This run uses the ASAP7 PDK with modified .lib files. The gates' delay, capacitance and power values were changed, so the results differ from those of the original ASAP7. The other PDK files (.lef, .gds, wire RC) are unchanged.

===== src/rtl/tff_ctrl_pkg.sv =====
// rtl/tff_ctrl_pkg.sv - shared state encoding and default width for the T flip-flop counter
package tff_ctrl_pkg;

    localparam int DEFAULT_WIDTH = 3;

    typedef enum logic [1:0] {
        ST_IDLE  = 2'd0,
        ST_RUN   = 2'd1,
        ST_PAUSE = 2'd2,
        ST_DONE  = 2'd3
    } state_t;

    // RUN and PAUSE are the two states in which a count is in progress
    function automatic logic is_busy(input state_t s);
        return (s == ST_RUN) || (s == ST_PAUSE);
    endfunction

endpackage


===== src/rtl/tff_cell.sv =====
// rtl/tff_cell.sv - single T flip-flop stage with synchronous parallel load
module tff_cell (
    input  logic CLK,
    input  logic RST_N,
    input  logic T,
    input  logic LD,
    input  logic D,
    output logic Q
);

    // Load takes precedence over toggle; the controller never asserts both together
    always_ff @(posedge CLK or negedge RST_N) begin
        if (!RST_N) begin
            Q <= 1'b0;
        end else if (LD) begin
            Q <= D;
        end else if (T) begin
            Q <= ~Q;
        end
    end

endmodule


===== src/rtl/tff_count_ctrl.sv =====
// rtl/tff_count_ctrl.sv - up/down T flip-flop counter with run/pause/one-shot control FSM
module tff_count_ctrl
    import tff_ctrl_pkg::*;
#(
    parameter int WIDTH = DEFAULT_WIDTH
) (
    input  logic             CLK,
    input  logic             RST_N,
    input  logic             START,
    input  logic             STOP,
    input  logic             HOLD,
    input  logic             DIR,
    input  logic             ONE_SHOT,
    input  logic             LOAD_EN,
    input  logic [WIDTH-1:0] LOAD_VAL,
    input  logic [WIDTH-1:0] TERM,
    output logic [WIDTH-1:0] Q,
    output logic [WIDTH-1:0] T,
    output logic             BUSY,
    output logic             DONE,
    output logic             WRAP
);

    state_t           state;
    state_t           state_nxt;
    logic             count_en;
    logic             load;
    logic             at_term;
    logic             wrap_hit;
    logic [WIDTH-1:0] run_t;

    assign at_term = ONE_SHOT && (Q == TERM);

    // State register
    always_ff @(posedge CLK or negedge RST_N) begin
        if (!RST_N) begin
            state <= ST_IDLE;
        end else begin
            state <= state_nxt;
        end
    end

    // Next state, count enable and load request; STOP > HOLD > terminal > START
    always_comb begin
        state_nxt = state;
        count_en  = 1'b0;
        load      = 1'b0;
        case (state)
            ST_IDLE: begin
                if (!STOP) begin
                    load = LOAD_EN;
                    if (START && !HOLD) begin
                        state_nxt = ST_RUN;
                    end
                end
            end
            ST_RUN: begin
                if (STOP) begin
                    state_nxt = ST_IDLE;
                end else if (HOLD) begin
                    state_nxt = ST_PAUSE;
                end else if (at_term) begin
                    state_nxt = ST_DONE;
                end else begin
                    count_en = 1'b1;
                end
            end
            ST_PAUSE: begin
                if (STOP) begin
                    state_nxt = ST_IDLE;
                end else if (!HOLD) begin
                    state_nxt = ST_RUN;
                end
            end
            ST_DONE: begin
                state_nxt = ST_IDLE;
            end
            default: begin
                state_nxt = ST_IDLE;
            end
        endcase
    end

    // Stage i flips when every lower stage sits at the carry value (up) or borrow value (down)
    always_comb begin
        logic carry;
        carry = 1'b1;
        run_t = '0;
        for (int i = 0; i < WIDTH; i++) begin
            run_t[i] = carry;
            carry    = carry & (DIR ? ~Q[i] : Q[i]);
        end
    end

    assign T        = count_en ? run_t : '0;
    assign wrap_hit = count_en && (DIR ? (Q == '0) : (&Q));

    // Wrap pulse registered alongside the count edge that crosses the boundary
    always_ff @(posedge CLK or negedge RST_N) begin
        if (!RST_N) begin
            WRAP <= 1'b0;
        end else begin
            WRAP <= wrap_hit;
        end
    end

    assign BUSY = is_busy(state);
    assign DONE = (state == ST_DONE);

    for (genvar i = 0; i < WIDTH; i++) begin : g_stage
        tff_cell u_cell (
            .CLK   (CLK),
            .RST_N (RST_N),
            .T     (T[i]),
            .LD    (load),
            .D     (LOAD_VAL[i]),
            .Q     (Q[i])
        );
    end

endmodule


===== config.mk =====
export PLATFORM = asap7
export DESIGN_NAME = tff_count_ctrl
export DESIGN_NICKNAME = d
export VERILOG_FILES = /design/src/rtl/tff_ctrl_pkg.sv /design/src/rtl/tff_cell.sv /design/src/rtl/tff_count_ctrl.sv
export SDC_FILE = /design/constraint.sdc
export NUM_CORES = 1
export LEC_CHECK = 0
export BUFFER_PORTS_ARGS = -buffer_cell BUFx4_ASAP7_75t_R
export CORE_AREA = 1.2 1.2 5.4 5.6
export CORNER = TC
export CTS_CLUSTER_SIZE = 20
export DETAILED_ROUTE_END_ITERATION = 8
export DIE_AREA = 0 0 6.6 6.8
export PLACE_DENSITY = 0.71
export SYNTH_ARGS = -nofsm -noshare
export SYNTH_HDL_FRONTEND = slang
export SYNTH_HIERARCHICAL = 1
export SYNTH_MINIMUM_KEEP_SIZE = 0
export SYNTH_SLANG_ARGS = --single-unit
export TC_NLDM_LIB_FILES = /design/modified/asap7sc7p5t_AO_RVT_TT_nldm_211120.lib /design/modified/asap7sc7p5t_INVBUF_RVT_TT_nldm_220122.lib /design/modified/asap7sc7p5t_OA_RVT_TT_nldm_211120.lib /design/modified/asap7sc7p5t_SIMPLE_RVT_TT_nldm_211120.lib /design/modified/asap7sc7p5t_SEQ_RVT_TT_nldm_220123.lib
export TNS_END_PERCENT = 100

===== constraint.sdc =====
# times in ps, capacitances in fF
create_clock -name CLK -period 220 [get_ports CLK]
set_clock_uncertainty 20 [all_clocks]
set_input_delay 11 -clock CLK [delete_from_list [all_inputs] [get_ports CLK]]
set_output_delay 11 -clock CLK [all_outputs]
set_load 0.5 [all_outputs]

===== asap7_excerpts/config.mk =====
# Excerpt of asap7/config.mk
# The design's config.mk overrides what is set with ?=.
export DONT_USE_CELLS          = *x1p*_ASAP7* *xp*_ASAP7*
export DONT_USE_CELLS          += SDF* ICG*
export IO_PLACER_H             ?= M4
export IO_PLACER_V             ?= M5
export PLACE_DENSITY ?= 0.60
export MIN_ROUTING_LAYER       ?= M2
export MIN_CLK_ROUTING_LAYER   ?= M4
export MAX_ROUTING_LAYER       ?= M7

===== asap7_excerpts/tech.lef =====
# Excerpt of asap7/lef/asap7_tech_1x_201209.lef
LAYER M1
  TYPE ROUTING ;
  DIRECTION VERTICAL ;
  PITCH 0.036 ;
  WIDTH 0.018 ;
END M1
LAYER M2
  TYPE ROUTING ;
  DIRECTION HORIZONTAL ;
  WIDTH 0.018 ;
  PITCH 0.045 0.036 ;
END M2
LAYER M3
  TYPE ROUTING ;
  DIRECTION VERTICAL ;
  PITCH 0.036 ;
  WIDTH 0.018 ;
END M3
LAYER M4
  TYPE ROUTING ;
  DIRECTION HORIZONTAL ;
  PITCH 0.048 ;
  WIDTH 0.024 ;
END M4
LAYER M5
  TYPE ROUTING ;
  DIRECTION VERTICAL ;
  PITCH 0.048 ;
  WIDTH 0.024 ;
END M5
LAYER M6
  TYPE ROUTING ;
  DIRECTION HORIZONTAL ;
  PITCH 0.064 ;
  WIDTH 0.032 ;
END M6
LAYER M7
  TYPE ROUTING ;
  DIRECTION VERTICAL ;
  PITCH 0.064 ;
  WIDTH 0.032 ;
  TYPE ROUTING ;
  DIRECTION VERTICAL ;
END M7
# Excerpt of asap7/lef/asap7sc7p5t_28_R_1x_220121a.lef
SITE asap7sc7p5t
  CLASS CORE ;
  SIZE 0.054 BY 0.270 ;
END asap7sc7p5t

===== asap7_excerpts/setRC.tcl =====
# Excerpt of asap7/setRC.tcl
# Resistance in kohm and capacitance in fF, per um of wire. Final timing uses extracted values instead.
set_layer_rc -layer M2 -resistance 4.62311E-02 -capacitance 1.84542E-01
set_layer_rc -layer M3 -resistance 3.63251E-02 -capacitance 1.53955E-01
set_layer_rc -layer M4 -resistance 2.03083E-02 -capacitance 1.89434E-01
set_layer_rc -layer M5 -resistance 1.93005E-02 -capacitance 1.71593E-01
set_layer_rc -layer M6 -resistance 1.18619E-02 -capacitance 1.76146E-01
set_layer_rc -layer M7 -resistance 1.25311E-02 -capacitance 1.47030E-01
set_wire_rc -signal -resistance 3.23151E-02 -capacitance 1.73323E-01
set_wire_rc -clock -resistance 5.13971E-02 -capacitance 1.44549E-01

===== asap7_excerpts/modified/cells.lib =====
/* modified .lib (not the original values) */
/* Excerpt of the modified library that the flow read. Cells: for some kinds of gate, the type with
   the most total area after synthesis (run 1). Some cells of the worst setup path after synthesis
   (run 1) are included. Some of that path's arcs have their delay table, with only the index points
   near the path's slews and loads. Of an arc's conditions, only those that set its delay on the
   path are kept. Further tables are examples, with their first few index points only. All files
   have the units and conditions of the first. Everything else is left out. */
/* /design/modified/asap7sc7p5t_INVBUF_RVT_TT_nldm_220122.lib (modified) */
library (asap7sc7p5t_INVBUF_RVT_TT_nldm_211120) {
  delay_model : table_lookup;
  capacitive_load_unit (1,ff);
  leakage_power_unit : "1pW";
  time_unit : "1ps";
  voltage_unit : "1V";
  nom_voltage : 0.7;
  lu_table_template (delay_template_7x7_x1) {
    variable_1 : input_net_transition;
    variable_2 : total_output_net_capacitance;
  }
  power_lut_template (power_template_7x7_x1) {
    variable_1 : input_transition_time;
    variable_2 : total_output_net_capacitance;
  }
  cell (BUFx2_ASAP7_75t_R) {
    area : 0.0729;
    leakage_power () {
      value : 114.598;
    }
    pin (Y) {
      direction : output;
      function : "A";
      timing () {
        related_pin : "A";
        timing_sense : positive_unate;
        timing_type : combinational;
        cell_rise (delay_template_7x7_x1) {
          index_1 ("5, 10, 20");
          index_2 ("1.44, 2.88");
          values ( \
            "13.1971, 15.7809", \
            "14.5824, 17.1119", \
            "17.0999, 19.6466" \
          );
        }
      }
    }
    pin (A) {
      direction : input;
      capacitance : 0.646478;
    }
  }
  cell (INVx1_ASAP7_75t_R) {
    area : 0.04374;
    leakage_power () {
      value : 48.0893;
    }
    pin (Y) {
      direction : output;
      function : "!A";
      timing () {
        related_pin : "A";
        timing_sense : negative_unate;
        timing_type : combinational;
        cell_rise (delay_template_7x7_x1) {
          index_1 ("10, 20, 40");
          index_2 ("2.88, 5.76, 11.52");
          values ( \
            "11.0803, 18.3923, 32.9226", \
            "13.5453, 20.7728, 35.2268", \
            "18.0711, 25.5756, 40.0083" \
          );
        }
      }
      internal_power () {
        related_pin : "A";
        rise_power (power_template_7x7_x1) {
          index_1 ("5, 10, 20");
          index_2 ("0.72, 1.44");
          values ( \
            "0.154402, 0.158441", \
            "0.147621, 0.151432", \
            "0.145244, 0.147653" \
          );
        }
      }
    }
    pin (A) {
      direction : input;
      capacitance : 0.737714;
    }
  }
}
/* /design/modified/asap7sc7p5t_OA_RVT_TT_nldm_211120.lib (modified) */
library (asap7sc7p5t_OA_RVT_TT_nldm_211120) {
  lu_table_template (delay_template_7x7_x1) {
    variable_1 : input_net_transition;
    variable_2 : total_output_net_capacitance;
  }
  cell (OAI21x1_ASAP7_75t_R) {
    area : 0.11664;
    leakage_power () {
      value : 184.912;
    }
    pin (Y) {
      direction : output;
      function : "(!A1 * !A2) + (!B)";
      timing () {
        related_pin : "A2";
        timing_sense : negative_unate;
        timing_type : combinational;
        cell_rise (delay_template_7x7_x1) {
          index_1 ("10, 20");
          index_2 ("0.72, 1.44");
          values ( \
            "9.1189, 11.3372", \
            "11.0435, 13.4228" \
          );
        }
      }
    }
    pin (A1) {
      direction : input;
      capacitance : 1.24589;
    }
    pin (A2) {
      direction : input;
      capacitance : 1.0668;
    }
    pin (B) {
      direction : input;
      capacitance : 1.40077;
    }
  }
}
/* /design/modified/asap7sc7p5t_SIMPLE_RVT_TT_nldm_211120.lib (modified) */
library (asap7sc7p5t_SIMPLE_RVT_TT_nldm_211120) {
  lu_table_template (delay_template_7x7_x1) {
    variable_1 : input_net_transition;
    variable_2 : total_output_net_capacitance;
  }
  power_lut_template (power_template_7x7_x1) {
    variable_1 : input_transition_time;
    variable_2 : total_output_net_capacitance;
  }
  cell (AND2x4_ASAP7_75t_R) {
    area : 0.1458;
    pin (Y) {
      direction : output;
      function : "(A * B)";
      timing () {
        related_pin : "A";
        timing_sense : positive_unate;
        timing_type : combinational;
        cell_fall (delay_template_7x7_x1) {
          index_1 ("10, 20");
          index_2 ("2.88, 5.76, 11.52");
          values ( \
            "21.2489, 24.3679, 29.703", \
            "24.9969, 28.1334, 33.4408" \
          );
        }
      }
    }
    pin (A) {
      direction : input;
      capacitance : 0.940994;
    }
    pin (B) {
      direction : input;
      capacitance : 0.907504;
    }
  }
  cell (AND3x1_ASAP7_75t_R) {
    area : 0.08748;
    leakage_power () {
      value : 84.6384;
    }
    pin (Y) {
      direction : output;
      function : "(A * B * C)";
    }
    pin (A) {
      direction : input;
      capacitance : 0.542575;
    }
    pin (B) {
      direction : input;
      capacitance : 0.508774;
    }
    pin (C) {
      direction : input;
      capacitance : 0.508107;
    }
  }
  cell (NAND2x1_ASAP7_75t_R) {
    area : 0.08748;
    leakage_power () {
      value : 76.6378;
    }
    pin (Y) {
      direction : output;
      function : "(!A) + (!B)";
      timing () {
        related_pin : "A";
        timing_sense : negative_unate;
        timing_type : combinational;
        cell_rise (delay_template_7x7_x1) {
          index_1 ("5, 10, 20");
          index_2 ("0.72, 1.44");
          values ( \
            "7.67905, 9.87256", \
            "8.94845, 11.214", \
            "11.6555, 13.8783" \
          );
        }
      }
    }
    pin (A) {
      direction : input;
      capacitance : 0.980281;
    }
    pin (B) {
      direction : input;
      capacitance : 0.980428;
    }
  }
  cell (NOR2x2_ASAP7_75t_R) {
    area : 0.1458;
    pin (Y) {
      direction : output;
      function : "(!A * !B)";
      timing () {
        related_pin : "A";
        timing_sense : negative_unate;
        timing_type : combinational;
        cell_fall (delay_template_7x7_x1) {
          index_1 ("10, 20, 40");
          index_2 ("1.44, 2.88, 5.76");
          values ( \
            "8.25368, 10.1957, 14.0021", \
            "10.7333, 12.9765, 16.7997", \
            "14.2619, 17.3091, 22.1151" \
          );
        }
      }
    }
    pin (A) {
      direction : input;
      capacitance : 1.77633;
    }
    pin (B) {
      direction : input;
      capacitance : 1.88676;
    }
  }
  cell (NOR3x1_ASAP7_75t_R) {
    area : 0.16038;
    leakage_power () {
      value : 57.1485;
    }
    pin (Y) {
      direction : output;
      function : "(!A * !B * !C)";
    }
    pin (A) {
      direction : input;
      capacitance : 1.21057;
    }
    pin (B) {
      direction : input;
      capacitance : 1.17595;
    }
    pin (C) {
      direction : input;
      capacitance : 1.13638;
    }
  }
  cell (OR4x1_ASAP7_75t_R) {
    area : 0.10206;
    leakage_power () {
      value : 65.7319;
    }
    pin (Y) {
      direction : output;
      function : "(A) + (B) + (C) + (D)";
      timing () {
        related_pin : "A";
        timing_sense : positive_unate;
        timing_type : combinational;
        cell_rise (delay_template_7x7_x1) {
          index_1 ("5, 10");
          index_2 ("0.72, 1.44");
          values ( \
            "11.607, 14.2435", \
            "13.0646, 15.6886" \
          );
        }
      }
    }
    pin (A) {
      direction : input;
      capacitance : 0.494825;
    }
    pin (B) {
      direction : input;
      capacitance : 0.45804;
    }
    pin (C) {
      direction : input;
      capacitance : 0.454655;
    }
    pin (D) {
      direction : input;
      capacitance : 0.470803;
    }
  }
  cell (TIEHIx1_ASAP7_75t_R) {
    area : 0.04374;
    leakage_power () {
      value : 0.903138;
    }
    pin (H) {
      direction : output;
      function : "1";
    }
  }
  cell (XNOR2x1_ASAP7_75t_R) {
    area : 0.17496;
    pin (Y) {
      direction : output;
      function : "(A * B) + (!A * !B)";
      timing () {
        related_pin : "A";
        timing_sense : positive_unate;
        timing_type : combinational;
        when : "B";
        cell_rise (delay_template_7x7_x1) {
          index_1 ("20, 40");
          index_2 ("0.72, 1.44");
          values ( \
            "17.4457, 18.9582", \
            "21.2588, 22.8884" \
          );
        }
      }
    }
    pin (A) {
      direction : input;
      capacitance : 1.48917;
    }
    pin (B) {
      direction : input;
      capacitance : 1.48602;
    }
  }
  cell (XOR2x1_ASAP7_75t_R) {
    area : 0.17496;
    leakage_power () {
      value : 192.619;
    }
    pin (Y) {
      direction : output;
      function : "(A * !B) + (!A * B)";
      timing () {
        related_pin : "B";
        timing_sense : positive_unate;
        timing_type : combinational;
        when : "!A";
        cell_fall (delay_template_7x7_x1) {
          index_1 ("5, 10");
          index_2 ("0.72, 1.44, 2.88");
          values ( \
            "16.4129, 17.8965, 20.3096", \
            "17.3776, 18.8664, 21.313" \
          );
        }
      }
      internal_power () {
        related_pin : "B";
        when : "!A";
        rise_power (power_template_7x7_x1) {
          index_1 ("5, 10, 20");
          index_2 ("0.72, 1.44, 2.88");
          values ( \
            "0.314627, 0.314998, 0.30751", \
            "0.29928, 0.299501, 0.296414", \
            "0.272401, 0.274736, 0.275176" \
          );
        }
      }
    }
    pin (A) {
      direction : input;
      capacitance : 1.48862;
    }
    pin (B) {
      direction : input;
      capacitance : 1.49213;
    }
  }
}
/* /design/modified/asap7sc7p5t_SEQ_RVT_TT_nldm_220123.lib (modified) */
library (asap7sc7p5t_SEQ_RVT_TT_nldm_220123) {
  lu_table_template (delay_template_7x7) {
    variable_1 : input_net_transition;
    variable_2 : total_output_net_capacitance;
  }
  power_lut_template (passive_power_template_7x1) {
    variable_1 : input_transition_time;
  }
  cell (DFFASRHQNx1_ASAP7_75t_R) {
    area : 0.37908;
    leakage_power () {
      value : 369.35;
    }
    pin (QN) {
      direction : output;
      function : "IQN";
      timing () {
        related_pin : "CLK";
        timing_sense : non_unate;
        timing_type : rising_edge;
        cell_fall (delay_template_7x7) {
          index_1 ("5, 10");
          index_2 ("1.44, 2.88");
          values ( \
            "54.0637, 62.511", \
            "55.6678, 64.1192" \
          );
        }
      }
    }
    pin (CLK) {
      direction : input;
      capacitance : 0.573995;
      internal_power () {
        when : "(!D * !RESETN * !SETN * !QN)";
        rise_power (passive_power_template_7x1) {
          index_1 ("5, 10");
          values ( \
            "0.285705, 0.282596" \
          );
        }
      }
    }
    pin (D) {
      direction : input;
      capacitance : 0.696482;
    }
    pin (RESETN) {
      direction : input;
      capacitance : 0.91734;
    }
    pin (SETN) {
      direction : input;
      capacitance : 1.33852;
    }
    ff (IQN,IQNN) {
      clear : "!SETN";
      clocked_on : "CLK";
      next_state : "!D";
      preset : "!RESETN";
    }
  }
}

Results with the modified .lib:
After elaboration in Yosys (flattened, before gate mapping)
Index checks and enable logic that the tools add are counted.
- equality and inequality tests: 8
- multiplexer cells: 24
- bitwise gates (word level): 4
- reduce and logical (&&, ||, !) cells: 12
- operators with widths (operator ; count):
    $mux 1 ; 15
    $mux 2 ; 7
    $pmux 2 s4 ; 1
    $reduce_bool 2->1 ; 3
    $eq 2x2->1 const B ; 2
    $ne 2x2->1 const B ; 2
    $ne 4x4->1 const B ; 1
    $reduce_and 4->1 ; 1
    $eq 3x3->1 ; 1
    $logic_and 1x1->1 ; 3
    $logic_not 3->1 ; 1
    $mux 3 ; 1
    $ne 3x3->1 const B ; 1
    $not 1->1 ; 3
    $reduce_and 3->1 ; 1
    $eq 2x1->1 const B ; 1
    $logic_not 2->1 ; 1
    $and 1x1->1 ; 1
    $logic_not 1->1 ; 1
    $logic_or 1x1->1 ; 1
- bits in registers: 6
- input bits: 14
- logic and storage cells: 53

Depth between registers and ports, before layout
Gate-level depths: netlist (run 1).
- depth in word-level cells: 9
- gate-level depth with buffers: 7
- depth with buffers taken out: 7

Cells and area by module
The synthesis (run 1) kept the hierarchy.
- by module, submodules not included (module ; instances ; cells an instance ; area each (µm²) ; seq. area each (µm²)):
    tff_count_ctrl ; 1 ; 35 ; 4.316 ; 1.137
    tff_cell ; 3 ; 6 ; 0.846 ; 0.379

Least setup slack after synthesis (run 1)
OpenSTA, ideal clock, no wires.
- path type: register to register
- start point: register g_stage[0].u_cell.Q
- end point: register g_stage[1].u_cell.Q
- library setup time: 24.9 ps
- data arrival time: 204.9 ps
- setup slack: -29.9 ps
- cell stages (with the launch flop): 8
- buffers on the path: 0
- clock period less this slack: 249.9 ps
- path through: DFFASRHQNx1 > INVx1 > XNOR2x1 > AND4x2 > NOR2x2 > AND2x4 > XOR2x1 > OAI21x1
- word-level cells in the longest chain between the ends: 8
- RTL lines (what ; RTL line ; RTL):
    start, declared ; tff_cell.sv:8 ; output logic Q
    start signal, assigned ; tff_cell.sv:18 ; Q <= ~Q;
    $eq 3x3->1 ; tff_count_ctrl.sv:32 ; assign at_term = ONE_SHOT && (Q == TERM);
    $logic_and 1x1->1 ; tff_count_ctrl.sv:32 ;
    $mux 1 ; tff_count_ctrl.sv:62 ; end else if (at_term) begin
    $mux 1 ; tff_count_ctrl.sv:60 ; end else if (HOLD) begin
    $mux 1 ; tff_count_ctrl.sv:58 ; if (STOP) begin
    $mux 1 ; tff_count_ctrl.sv:48 ; case (state)
    net count_en ; tff_count_ctrl.sv:26 ; logic count_en;
    $mux 3 ; tff_count_ctrl.sv:95 ; assign T = count_en ? run_t : '0;
    net T[1] ; tff_count_ctrl.sv:18 ; output logic [WIDTH-1:0] T,
    $reduce_bool 2->1 (no line) ; n/a ;
    end signal, assigned ; tff_cell.sv:18 ;
    end, declared ; tff_cell.sv:8 ;
The timed path passes the listed nets, and every way through them passes these cells.
A chain may end at the register's enable or synchronous reset.

Worst setup path in the final report (run 1)
- start point: register g_stage[2].u_cell.Q
- end point: output T[1]
- word-level cells in the longest chain between the ends: 7
- RTL lines (what ; RTL line):
    start, declared ; tff_cell.sv:8
    start signal, assigned ; tff_cell.sv:18
    $eq 3x3->1 ; tff_count_ctrl.sv:32
    $logic_and 1x1->1 ; tff_count_ctrl.sv:32
    $mux 1 ; tff_count_ctrl.sv:62
    $mux 1 ; tff_count_ctrl.sv:60
    $mux 1 ; tff_count_ctrl.sv:58
    $mux 1 ; tff_count_ctrl.sv:48
    $mux 3 ; tff_count_ctrl.sv:95
    end, declared ; tff_count_ctrl.sv:18
Every way passes these cells.

The excerpt's cells in the synthesized netlist (run 1)
- cells by type (library cell ; count ; total area (µm²)):
    DFFASRHQNx1 ; 6 ; 2.274
    XOR2x1 ; 3 ; 0.525
    INVx1 ; 11 ; 0.481
    OAI21x1 ; 3 ; 0.350
    XNOR2x1 ; 2 ; 0.350
    AND3x1 ; 3 ; 0.262
    NAND2x1 ; 3 ; 0.262
    OR4x1 ; 2 ; 0.204
    TIEHIx1 ; 4 ; 0.175
    NOR3x1 ; 1 ; 0.160
    AND2x4 ; 1 ; 0.146
    NOR2x2 ; 1 ; 0.146
    BUFx2 ; 1 ; 0.073
    other types (8) ; 12 ; 1.443
    total ; 53 ; 6.853

Worst setup path after synthesis (run 1), arc by arc
OpenSTA, ideal clock, no wires.
- path type: register to register
- clock arrival at the launching flip-flop: 0.0 ps
- arcs (library cell ; pins ; edges ; input slew (ps) ; load capacitance (fF) ; arc delay (ps) ; output arrival (ps)):
    DFFASRHQNx1 ; CLK to QN ; rise to fall ; 0.0 ; 2.21 ; 57.0 ; 57.0
    INVx1 ; A to Y ; fall to rise ; 31.0 ; 5.57 ; 22.9 ; 79.9
    XNOR2x1 ; A to Y ; rise to rise ; 34.1 ; 0.50 ; 19.7 ; 99.6
    AND4x2 ; C to Y ; rise to rise ; 12.7 ; 2.29 ; 40.2 ; 139.7
    NOR2x2 ; A to Y ; rise to fall ; 21.0 ; 4.28 ; 15.1 ; 154.8
    AND2x4 ; A to Y ; fall to fall ; 17.3 ; 1.95 ; 23.0 ; 177.8
    XOR2x1 ; B to Y ; fall to fall ; 8.4 ; 1.07 ; 17.8 ; 195.5
    OAI21x1 ; A2 to Y ; fall to rise ; 11.7 ; 0.70 ; 9.4 ; 204.9
- data arrival time: 204.9 ps
- data required time: 175.1 ps
- setup slack: -29.9 ps

Results with the modified .lib:
==> flow_metrics.tcl, run 1 <==
set metrics [dict create \
    worst_slack_ps -17.1 \
    tritoncts "built" \
    r2r_slack_ps -10 \
    cts_buffers 3 \
    min_path_cells 3 \
    seq_area_frac_synth_pct 33.2 \
    multiInputGateArea_um2 3.85 \
    syn_to_final_growth_pct 81.1 \
    grt_overflow 0 \
    fin_crit_ps 237 \
    timing.fmax_mhz 4220 \
    outcome "complete, but fails checks" \
    die_w_um 6.60 \
    initial_core_util_pct 40.7 \
    fillers 100 \
    finalCritPeriodShare_pct 108 \
    drc 0 \
    grt_pass1_vias 650 \
    min_from "HOLD" \
    postRouteAntennaNets 0 \
    drv_slew 0 \
    crit-reg2reg-launch "g_stage[2].u_cell/Q" \
    wl_per_cell_um 1.22 \
    pin_count 23 \
    criticalPathCategory "register to output port" \
    path_buf_inv 2 \
    final_cell_area_um2 12.4 \
    dieArea_um2 44.9 \
    grtUsageTotal_pct 5.31 \
    final_core_util_pct 73.7 \
    yosysUniqueCellTypes 21 \
    critical-path-max-stage-delay_ps 56 \
    gp_congestion 0.455 \
    required_ps 189 \
    violations "setup timing" \
    maxCapViolations 0 \
    syn_inst 53 \
    path_max_fanout 4 \
    synth-seq-cells 6 \
    first_pass_iters 3 \
    die_h_um 6.80 \
    cp-end-kind "output port" \
    min_to "state[1]" \
    cpMaxStageDelayCell "DFFASRHQNx1" \
    clockRootBuffer "BUFx2" \
    syn_avg_cell_area_um2 0.129 \
    cts.path.max_buffers 2 \
    reg2reg_to "g_stage[1].u_cell/Q" \
    dp_hpwl_um 127 \
    clk_latency_ps 29 \
    via_per_inst 4.71 \
    num_vias 631 \
    regArea_um2 2.27 \
    ys.warnings.count 35 \
    final_net_count 120 \
    grt_pass1_wl_um 283 \
    slew_headroom_pct 76.5 \
    hold_class "input port to register" \
    clk_pin_slew_ps 11 \
    setup_violations 6 \
    drt-total-wl_um 164 \
    p_total_mw 0.144 \
    vdd_ir_drop_max_uv 2870 \
    portBuffers 22 \
    post_dp_cell_area_um2 10.8 \
    hold_viol 0 \
    pwr_density_cell_nw_per_um2 11600 \
    rsz0062_at_grt "yes" \
    syn_area_um2 6.85 \
    cts.htree.levels 1 \
    startpoint_type "register" \
    cts_sinks 6 \
    critPathTopFamily "simple AND/OR/NAND/NOR gates" \
    ff2ff_path_depth 7 \
    whs_ps 3.76 \
    drtIter0Drc 26 \
    p_leak_nw 10.3 \
    tightest_slew_ps 75.3 \
    antenna_cells 0 \
    grt_max_degree 7 \
    rows 15 \
    cp_cell_sequence "INVx1, XNOR2x2, AND4x2, NOR2x2, AND2x4, BUFx6f" \
    drive_gt1_share_pct 61.5 \
    coreArea_um2 16.8 \
    worstPathArrival_ps 206 \
]
-- synth_stat cells (all sizes together) --
cell type / n / area (µm²)
AND2: 1 / 0.146
INV: 11 / 0.481
NOR3: 1 / 0.160
NOR2: 2 / 0.233
AND4: 3 / 0.335
XOR2: 5 / 0.846
NAND2: 3 / 0.262
OR4: 3 / 0.321
OAI21: 3 / 0.350
OA211: 1 / 0.117
XNOR2: 3 / 0.510
BUF: 1 / 0.0729
OA21: 3 / 0.306
DFFASRHQN: 6 / 2.27
AND3: 3 / 0.262
TIEHI: 4 / 0.175
-- worst max-delay path by stage --
stage | from | endpoint | depth (start not counted)
3_3_place_gp | g_stage[2].u_cell/Q | g_stage[1].u_cell/Q | 7
2_1_floorplan | g_stage[0].u_cell/Q | g_stage[1].u_cell/Q | 7
4_1_cts | g_stage[0].u_cell/Q | T[1] | 6
6_report | g_stage[2].u_cell/Q | T[1] | 6
5_1_grt | g_stage[2].u_cell/Q | T[1] | 6
3_5_place_dp | g_stage[2].u_cell/Q | g_stage[1].u_cell/Q | 7
-- cells by family (layout without fill, tap and decap cells) --
family                 after synthesis  in the layout  share of synthesized area (%)
AND/OR/NAND/NOR                     16             16                           25.1
buffers and inverters               12             61                           8.09
XOR/XNOR                             8              8                           19.8
AO/OA/AOI/OAI                        7              7                           11.3
flip-flops                           6              6                           33.2
other                                4              6                           2.55
-- what timing repair did --
action / 4_1_cts / 5_1_grt
pin swaps: 5 / 3
setup buffers: 2 / 1
hold buffers: 14 / 0
hold endpoints to repair: 11 / 0
setup endpoints to repair: 6 / 6
resized for setup: 6 / 0
-- through the flow --
stage | setup TNS [ps] | setup WS, ps | instances
after CTS | -63.9 | -17.9 | 133
final | -65.9 | -17.1 | 134
after global placement | -31.3 | -13.2 | 114
after global routing | -106 | -24.6 | 134
after detailed placement | -36.9 | -15.4 | 114
after floorplan | -35.2 | -19.6 | 55
-- where the power goes --
| part | internal [mW] | switching, mW |
|---|---|---|
| clock | 0.0163 | 0.0137 |
| combinational | 0.0523 | 0.0280 |
| sequential | 0.0307 | 0.00338 |
| total | 0.0993 | 0.0451 |
-- final cells by class --
| type | count | share of cell area [%] |
|---|---|---|
| clock buffers | 3 | 1.76 |
| flip-flops and latches | 6 | 18.3 |
| inverters | 11 | 4.11 |
| multi-input cells | 31 | 31.0 |
| tie cells | 6 | 2.12 |
| repair buffers | 47 | 35.6 |
| well taps | 30 | 7.05 |
-- sequential cells by signal, indices dropped and copies added (netlist names) --
signal            count
WRAP                  1
g_stage.u_cell/Q      3
state                 2
-- metal layers --
metal,GRT usage [%],wire length (µm),part of all wire [%],up-vias
M1,-,-,-,253
M2,10.5,58,35,328
M3,9.68,75,46,36
M4,1.81,16,9.8,14
M5,4.33,14,8.5,0
M6,0,0,0,0
M7,0,0,0,-
-- worst reg2reg max path: stages (launching register included) --
cell and delay [ps]:
DFFASRHQNx1 56, INVx1 14, XNOR2x2 23, AND4x2 37
NOR2x2 13, AND2x4 22, XOR2x1 19, OAI21x1 10
-- placed cells by master (no fill, tap or decap) --
cell type and n:
AND2x4 1, AND3x1 3, AND4x1 1, AND4x2 2, BUFx2 17, BUFx3 10
BUFx4 19, BUFx6f 4, DFFASRHQNx1 6, INVx1 9, INVx2 2, NAND2x1 3
NOR2x1 1, NOR2x2 1, NOR3x1 1, OA211x2 1, OA21x2 3, OAI21x1 3
OR4x1 2, OR4x2 1, TIEHIx1 6, XNOR2x1 2, XNOR2x2 1, XOR2x1 3
XOR2x2 2
No activity file was read; power rests on OpenSTA's default activity.
==> run 2, diff against run 1 <==
clock period = 200 ps   (was 220 ps; I/O delays follow)
Results with the modified .lib:
==> flow_metrics.tcl, run 2 (synthesis gave the netlist of run 1 again) <==
set metrics [dict create \
    slew_headroom_pct 89.7 \
    vdd_ir_drop_max_uv 3380 \
    p_total_mw 0.154 \
    maxCapViolations 0 \
    fin_crit_ps 235 \
    cts.htree.levels 1 \
    tritoncts "built" \
    drtIter0Drc 21 \
    hold_class "input port to register" \
    tightest_slew_ps 33.0 \
    drv_slew 0 \
    m2_length_um 55 \
    largest_reg_flops 3 \
    pin_count 23 \
    coreArea_um2 16.8 \
    p_leak_nw 10.6 \
    gp_congestion 0.457 \
    worstPathArrival_ps 205 \
    first_pass_iters 3 \
    grt_pass1_vias 623 \
    final_core_util_pct 74.5 \
    pwr_density_cell_nw_per_um2 12300 \
    die_h_um 6.80 \
    clk_latency_ps 28 \
    whs_ps 1.96 \
    drive_gt1_share_pct 61.9 \
    final_common_cell "BUFx4" \
    top_register "g_stage.u_cell/Q" \
    cp_cell_sequence "INVx2, XNOR2x1, AND4x2, NOR2x2, AND2x4, BUFx6f" \
    path_buf_inv 2 \
    cts.path.max_buffers 2 \
    violations "setup timing" \
    postRouteAntennaNets 0 \
    dp_hpwl_um 124 \
    top_regs "g_stage.u_cell/Q: 3 flops, state: 2 flops, WRAP: 1 flops" \
    fillers 99 \
    place_ws_ps -27.2 \
    cpMaxStageDelayCell "DFFASRHQNx1" \
    syn_to_final_growth_pct 83.2 \
    criticalPathCategory "register to output port" \
    wl_m3_um 66 \
    drt-total-wl_um 152 \
    cp-end-kind "output port" \
    grt_max_degree 7 \
    cts_sinks 6 \
    startpoint_type "register" \
    worst_slack_ps -35.1 \
    wl_m4_um 12 \
    grtUsageTotal_pct 4.61 \
    finalCritPeriodShare_pct 118 \
    critPathTopFamily "simple AND/OR/NAND/NOR gates" \
    final_net_count 121 \
    initial_core_util_pct 40.7 \
    drc 0 \
    rows 15 \
    setup_violations 8 \
    required_ps 170 \
    antenna_cells 0 \
    clk_pin_slew_ps 10 \
    wl_per_cell_um 1.13 \
    die_w_um 6.60 \
    dieArea_um2 44.9 \
    grt_overflow 0 \
    path_max_fanout 3 \
    hold_viol 0 \
    rsz0062_at_grt "yes" \
    portBuffers 22 \
    via_per_inst 4.56 \
    num_vias 615 \
    clockRootBuffer "BUFx2" \
    final_cell_mix "BUFx4, BUFx2, BUFx3, INVx1" \
    cts_buffers 3 \
    grt_pass1_wl_um 257 \
    outcome "complete, but fails checks" \
    critical-path-max-stage-delay_ps 61 \
    timing.fmax_mhz 4250 \
]
[run 2: through the flow]
step,TNS (ps),cells,area (µm²)
2_1_floorplan,-101,55,6.97
3_3_place_gp,-87.6,115,10.8
3_5_place_dp,-100,115,10.8
4_1_cts,-179,133,12.2
5_1_grt,-228,135,12.6
6_report,-191,135,12.6
[run 2: routing by layer]
layer | global-route usage [%] | share of wire, %
M6 | 0 | 0
M2 | 9.11 | 36
M3 | 8.71 | 43
M7 | 0 | 0
M5 | 3.33 | 11
M4 | 1.62 | 7.9
[run 2: path summary, 6_finish.rpt]
path / startpoint / end / slack, ps / cells after the start
worst max register to register: g_stage[0].u_cell/Q / g_stage[1].u_cell/Q / -31 / 7
worst min-delay path: HOLD / state[1] / 2 / 3
worst max-delay path: g_stage[0].u_cell/Q / T[1] / -35 / 6
max in group asynchronous: RST_N / state[0] / 137 / 5
worst min register to register: g_stage[2].u_cell/Q / g_stage[2].u_cell/Q / 56 / 3
min in group asynchronous: RST_N / g_stage[1].u_cell/Q / 8 / 5
[run 2: worst register-to-register path: cells and delay by family, from the launching register on]
| kind | cells | stage delay [ps] |
|---|---|---|
| buf+inv | 1 | 11 |
| flops | 1 | 61 |
| compound gates | 1 | 10 |
| xor+xnor | 2 | 35 |
| simple gates | 3 | 76 |
[run 2: final cells by class]
cell class,count,area (µm²),area share [%]
Timing Repair Buffer,48,4.56,36.4
Inverter,11,0.510,4.07
Clock buffer,3,0.219,1.74
Tap cell,30,0.875,6.97
Sequential cell,6,2.27,18.1
Multi-Input combinational cell,31,3.85,30.7
Tie cell,6,0.262,2.09
[run 2: power breakdown]
part | internal [mW] | switching, mW
sequential | 0.0338 | 0.00366
clock | 0.0179 | 0.0140
combinational | 0.0552 | 0.0298
total | 0.107 | 0.0475
[run 2: what timing repair did]
item	4_1_cts	5_1_grt
pin swaps	3	5
setup buffers	1	2
endpoints found under the hold margin	11	0
setup endpoints to repair	7	9
hold buffers	14	0
resized for setup	4	4
==> run 3, diff against run 2 <==
BUFFER_PORTS_ARGS = not set   (was -buffer_cell BUFx4_ASAP7_75t_R)
CORE_AREA = 1.2 1.2 5.3 5.5   (was 1.2 1.2 5.4 5.6)
DIE_AREA = 0 0 6.5 6.7   (was 0 0 6.6 6.8)
DONT_BUFFER_PORTS = 1   (was not set)
HOLD_SLACK_MARGIN = 12.0   (was not set)
PLACE_DENSITY = not set   (was 0.71)
Results with the modified .lib:
==> flow_metrics.tcl, run 3 (synthesis gave the netlist of run 1 again) <==
set metrics [dict create \
    outcome "complete, but fails checks" \
    violations "setup timing" \
    pin_count 23 \
    p_leak_nw 8.67 \
    maxCapViolations 0 \
    postCtsResizedCells 0 \
    hold_viol 0 \
    place_ws_ps -24.1 \
    cts_sinks 6 \
    timing.fmax_mhz 4380 \
    p_total_mw 0.150 \
    cts.htree.levels 1 \
    vdd_ir_drop_max_uv 2890 \
    dieArea_um2 43.6 \
    grt_pass1_vias 670 \
    final_common_cell "BUFx2" \
    drv_slew 0 \
    tritoncts "built" \
    setup.worst_path.start "g_stage[0].u_cell/Q" \
    crit_end "T[2]" \
    drtIter0Drc 8 \
    worstPathArrival_ps 198 \
    clk_pin_slew_ps 11 \
    cp-end-kind "output port" \
    fin_crit_ps 228 \
    worst_slack_ps -28.4 \
    drc 0 \
    cts_buffers 3 \
    wl_m4_um 16 \
    wl_m3_um 84 \
    rsz0062_at_grt "yes" \
    cts.path.max_buffers 2 \
    final_net_count 119 \
    crit-reg2reg-launch "g_stage[0].u_cell/Q" \
    portBuffers 0 \
    drive_gt1_share_pct 61.2 \
    die_h_um 6.70 \
    m2_length_um 50 \
    via_per_inst 4.65 \
    grt_overflow 0 \
    required_ps 170 \
    die_w_um 6.50 \
    drt-total-wl_um 167 \
    startpoint_type "register" \
    hold_class "input port to register" \
    top_register "g_stage.u_cell/Q" \
    largest_reg_flops 3 \
    postRouteAntennaNets 0 \
    tightest_slew_ps 46.9 \
    gp_congestion 0.454 \
    clockRootBuffer "BUFx2" \
    ff2ff_path_depth 7 \
    path_max_fanout 3 \
    final_cell_mix "BUFx2, BUFx3, INVx1, DFFASRHQNx1, TIEHIx1" \
    setup_violations 7 \
    rows 15 \
    grt_pass1_wl_um 287 \
    wl_per_cell_um 1.26 \
    slew_headroom_pct 85.4 \
    initial_core_util_pct 41.8 \
    criticalPathCategory "register to output port" \
    r2r_slack_ps -24 \
    syn_to_final_growth_pct 68.7 \
    fillers 89 \
    first_pass_iters 3 \
    antenna_cells 0 \
    clk_latency_ps 28 \
    top_regs "g_stage.u_cell/Q: 3 flops, state: 2 flops, WRAP: 1 flops" \
    dp_hpwl_um 113 \
    grtUsageTotal_pct 5.44 \
    finalCritPeriodShare_pct 114 \
    num_vias 618 \
    grt_max_degree 7 \
    reg2reg_to "g_stage[1].u_cell/Q" \
    coreArea_um2 16.4 \
    pwr_density_cell_nw_per_um2 12900 \
]
run 3: cell types whose count changed in the layout (fill, tap and decap cells not counted):
cell | previous run | this run
BUFx2 | 17 | 34
BUFx3 | 10 | 15
BUFx4 | 19 | 0
BUFx6f | 5 | 0
run 3: timing repair:
action,in CTS,in global routing
hold buffers,31,0
setup endpoints to repair,7,9
hold endpoints to repair,12,0
setup buffers,3,1
pin swaps,4,6
run 3: worst min path at each step:
stage / start / slack, ps / endpoint / cells past startpoint
floorplan: RST_N / -30 / WRAP / 0
global placement: RST_N / -30 / WRAP / 0
detailed placement: RST_N / -29 / WRAP / 0
CTS: LOAD_EN / 12 / g_stage[0].u_cell/Q / 5
global route: TERM[0] / 14 / state[1] / 4
finish: LOAD_EN / 13 / g_stage[2].u_cell/Q / 5
run 3: critical path, cell delays in order, from the launching register on:
cell and delay [ps]:
DFFASRHQNx1 62, INVx2 11, XNOR2x1 16, AND4x2 38, NOR2x2 11, OA21x2 17, BUFx3 14
run 3: metrics by stage:
| step | TNS [ps] | cells | hold slack [ps] | util [%] | cell area (µm²) |
|---|---|---|---|---|---|
| CTS | -128 | 132 | 12.0 | 70.0 | 11.5 |
| floorplan | -101 | 55 | -29.7 | - | 6.97 |
| global placement | -68.1 | 95 | -29.5 | 53.2 | 8.73 |
| global route | -179 | 133 | 13.7 | 70.5 | 11.6 |
| detailed placement | -67.2 | 95 | -29.5 | 53.2 | 8.73 |
| finish | -130 | 133 | 12.7 | 70.5 | 11.6 |
run 3: cell type report:
| cell class | count | area [µm²] | share of cell area, % |
|---|---|---|---|
| sequential | 6 | 2.27 | 19.7 |
| timing repair buffer | 46 | 3.57 | 30.9 |
| tie | 6 | 0.262 | 2.27 |
| inverter | 11 | 0.510 | 4.41 |
| tap | 30 | 0.875 | 7.57 |
| multi-input combinational | 31 | 3.85 | 33.3 |
| clock buffer | 3 | 0.219 | 1.89 |
run 3: report_power, final:
part	leakage, nW	switching [mW]	internal, mW
Sequential	1.22	0.00372	0.0338
Combinational	7.28	0.0298	0.0497
Clock	0.172	0.0148	0.0180
Total	8.67	0.0483	0.101
run 3: per-layer routing:
layer,GRT usage [%],up-vias,part of all wire [%]
M1,-,252,-
M2,9.04,311,30
M3,12.2,39,50
M4,2.62,16,9.6
M5,2.67,0,8.4
M6,0,0,0
M7,0,-,0
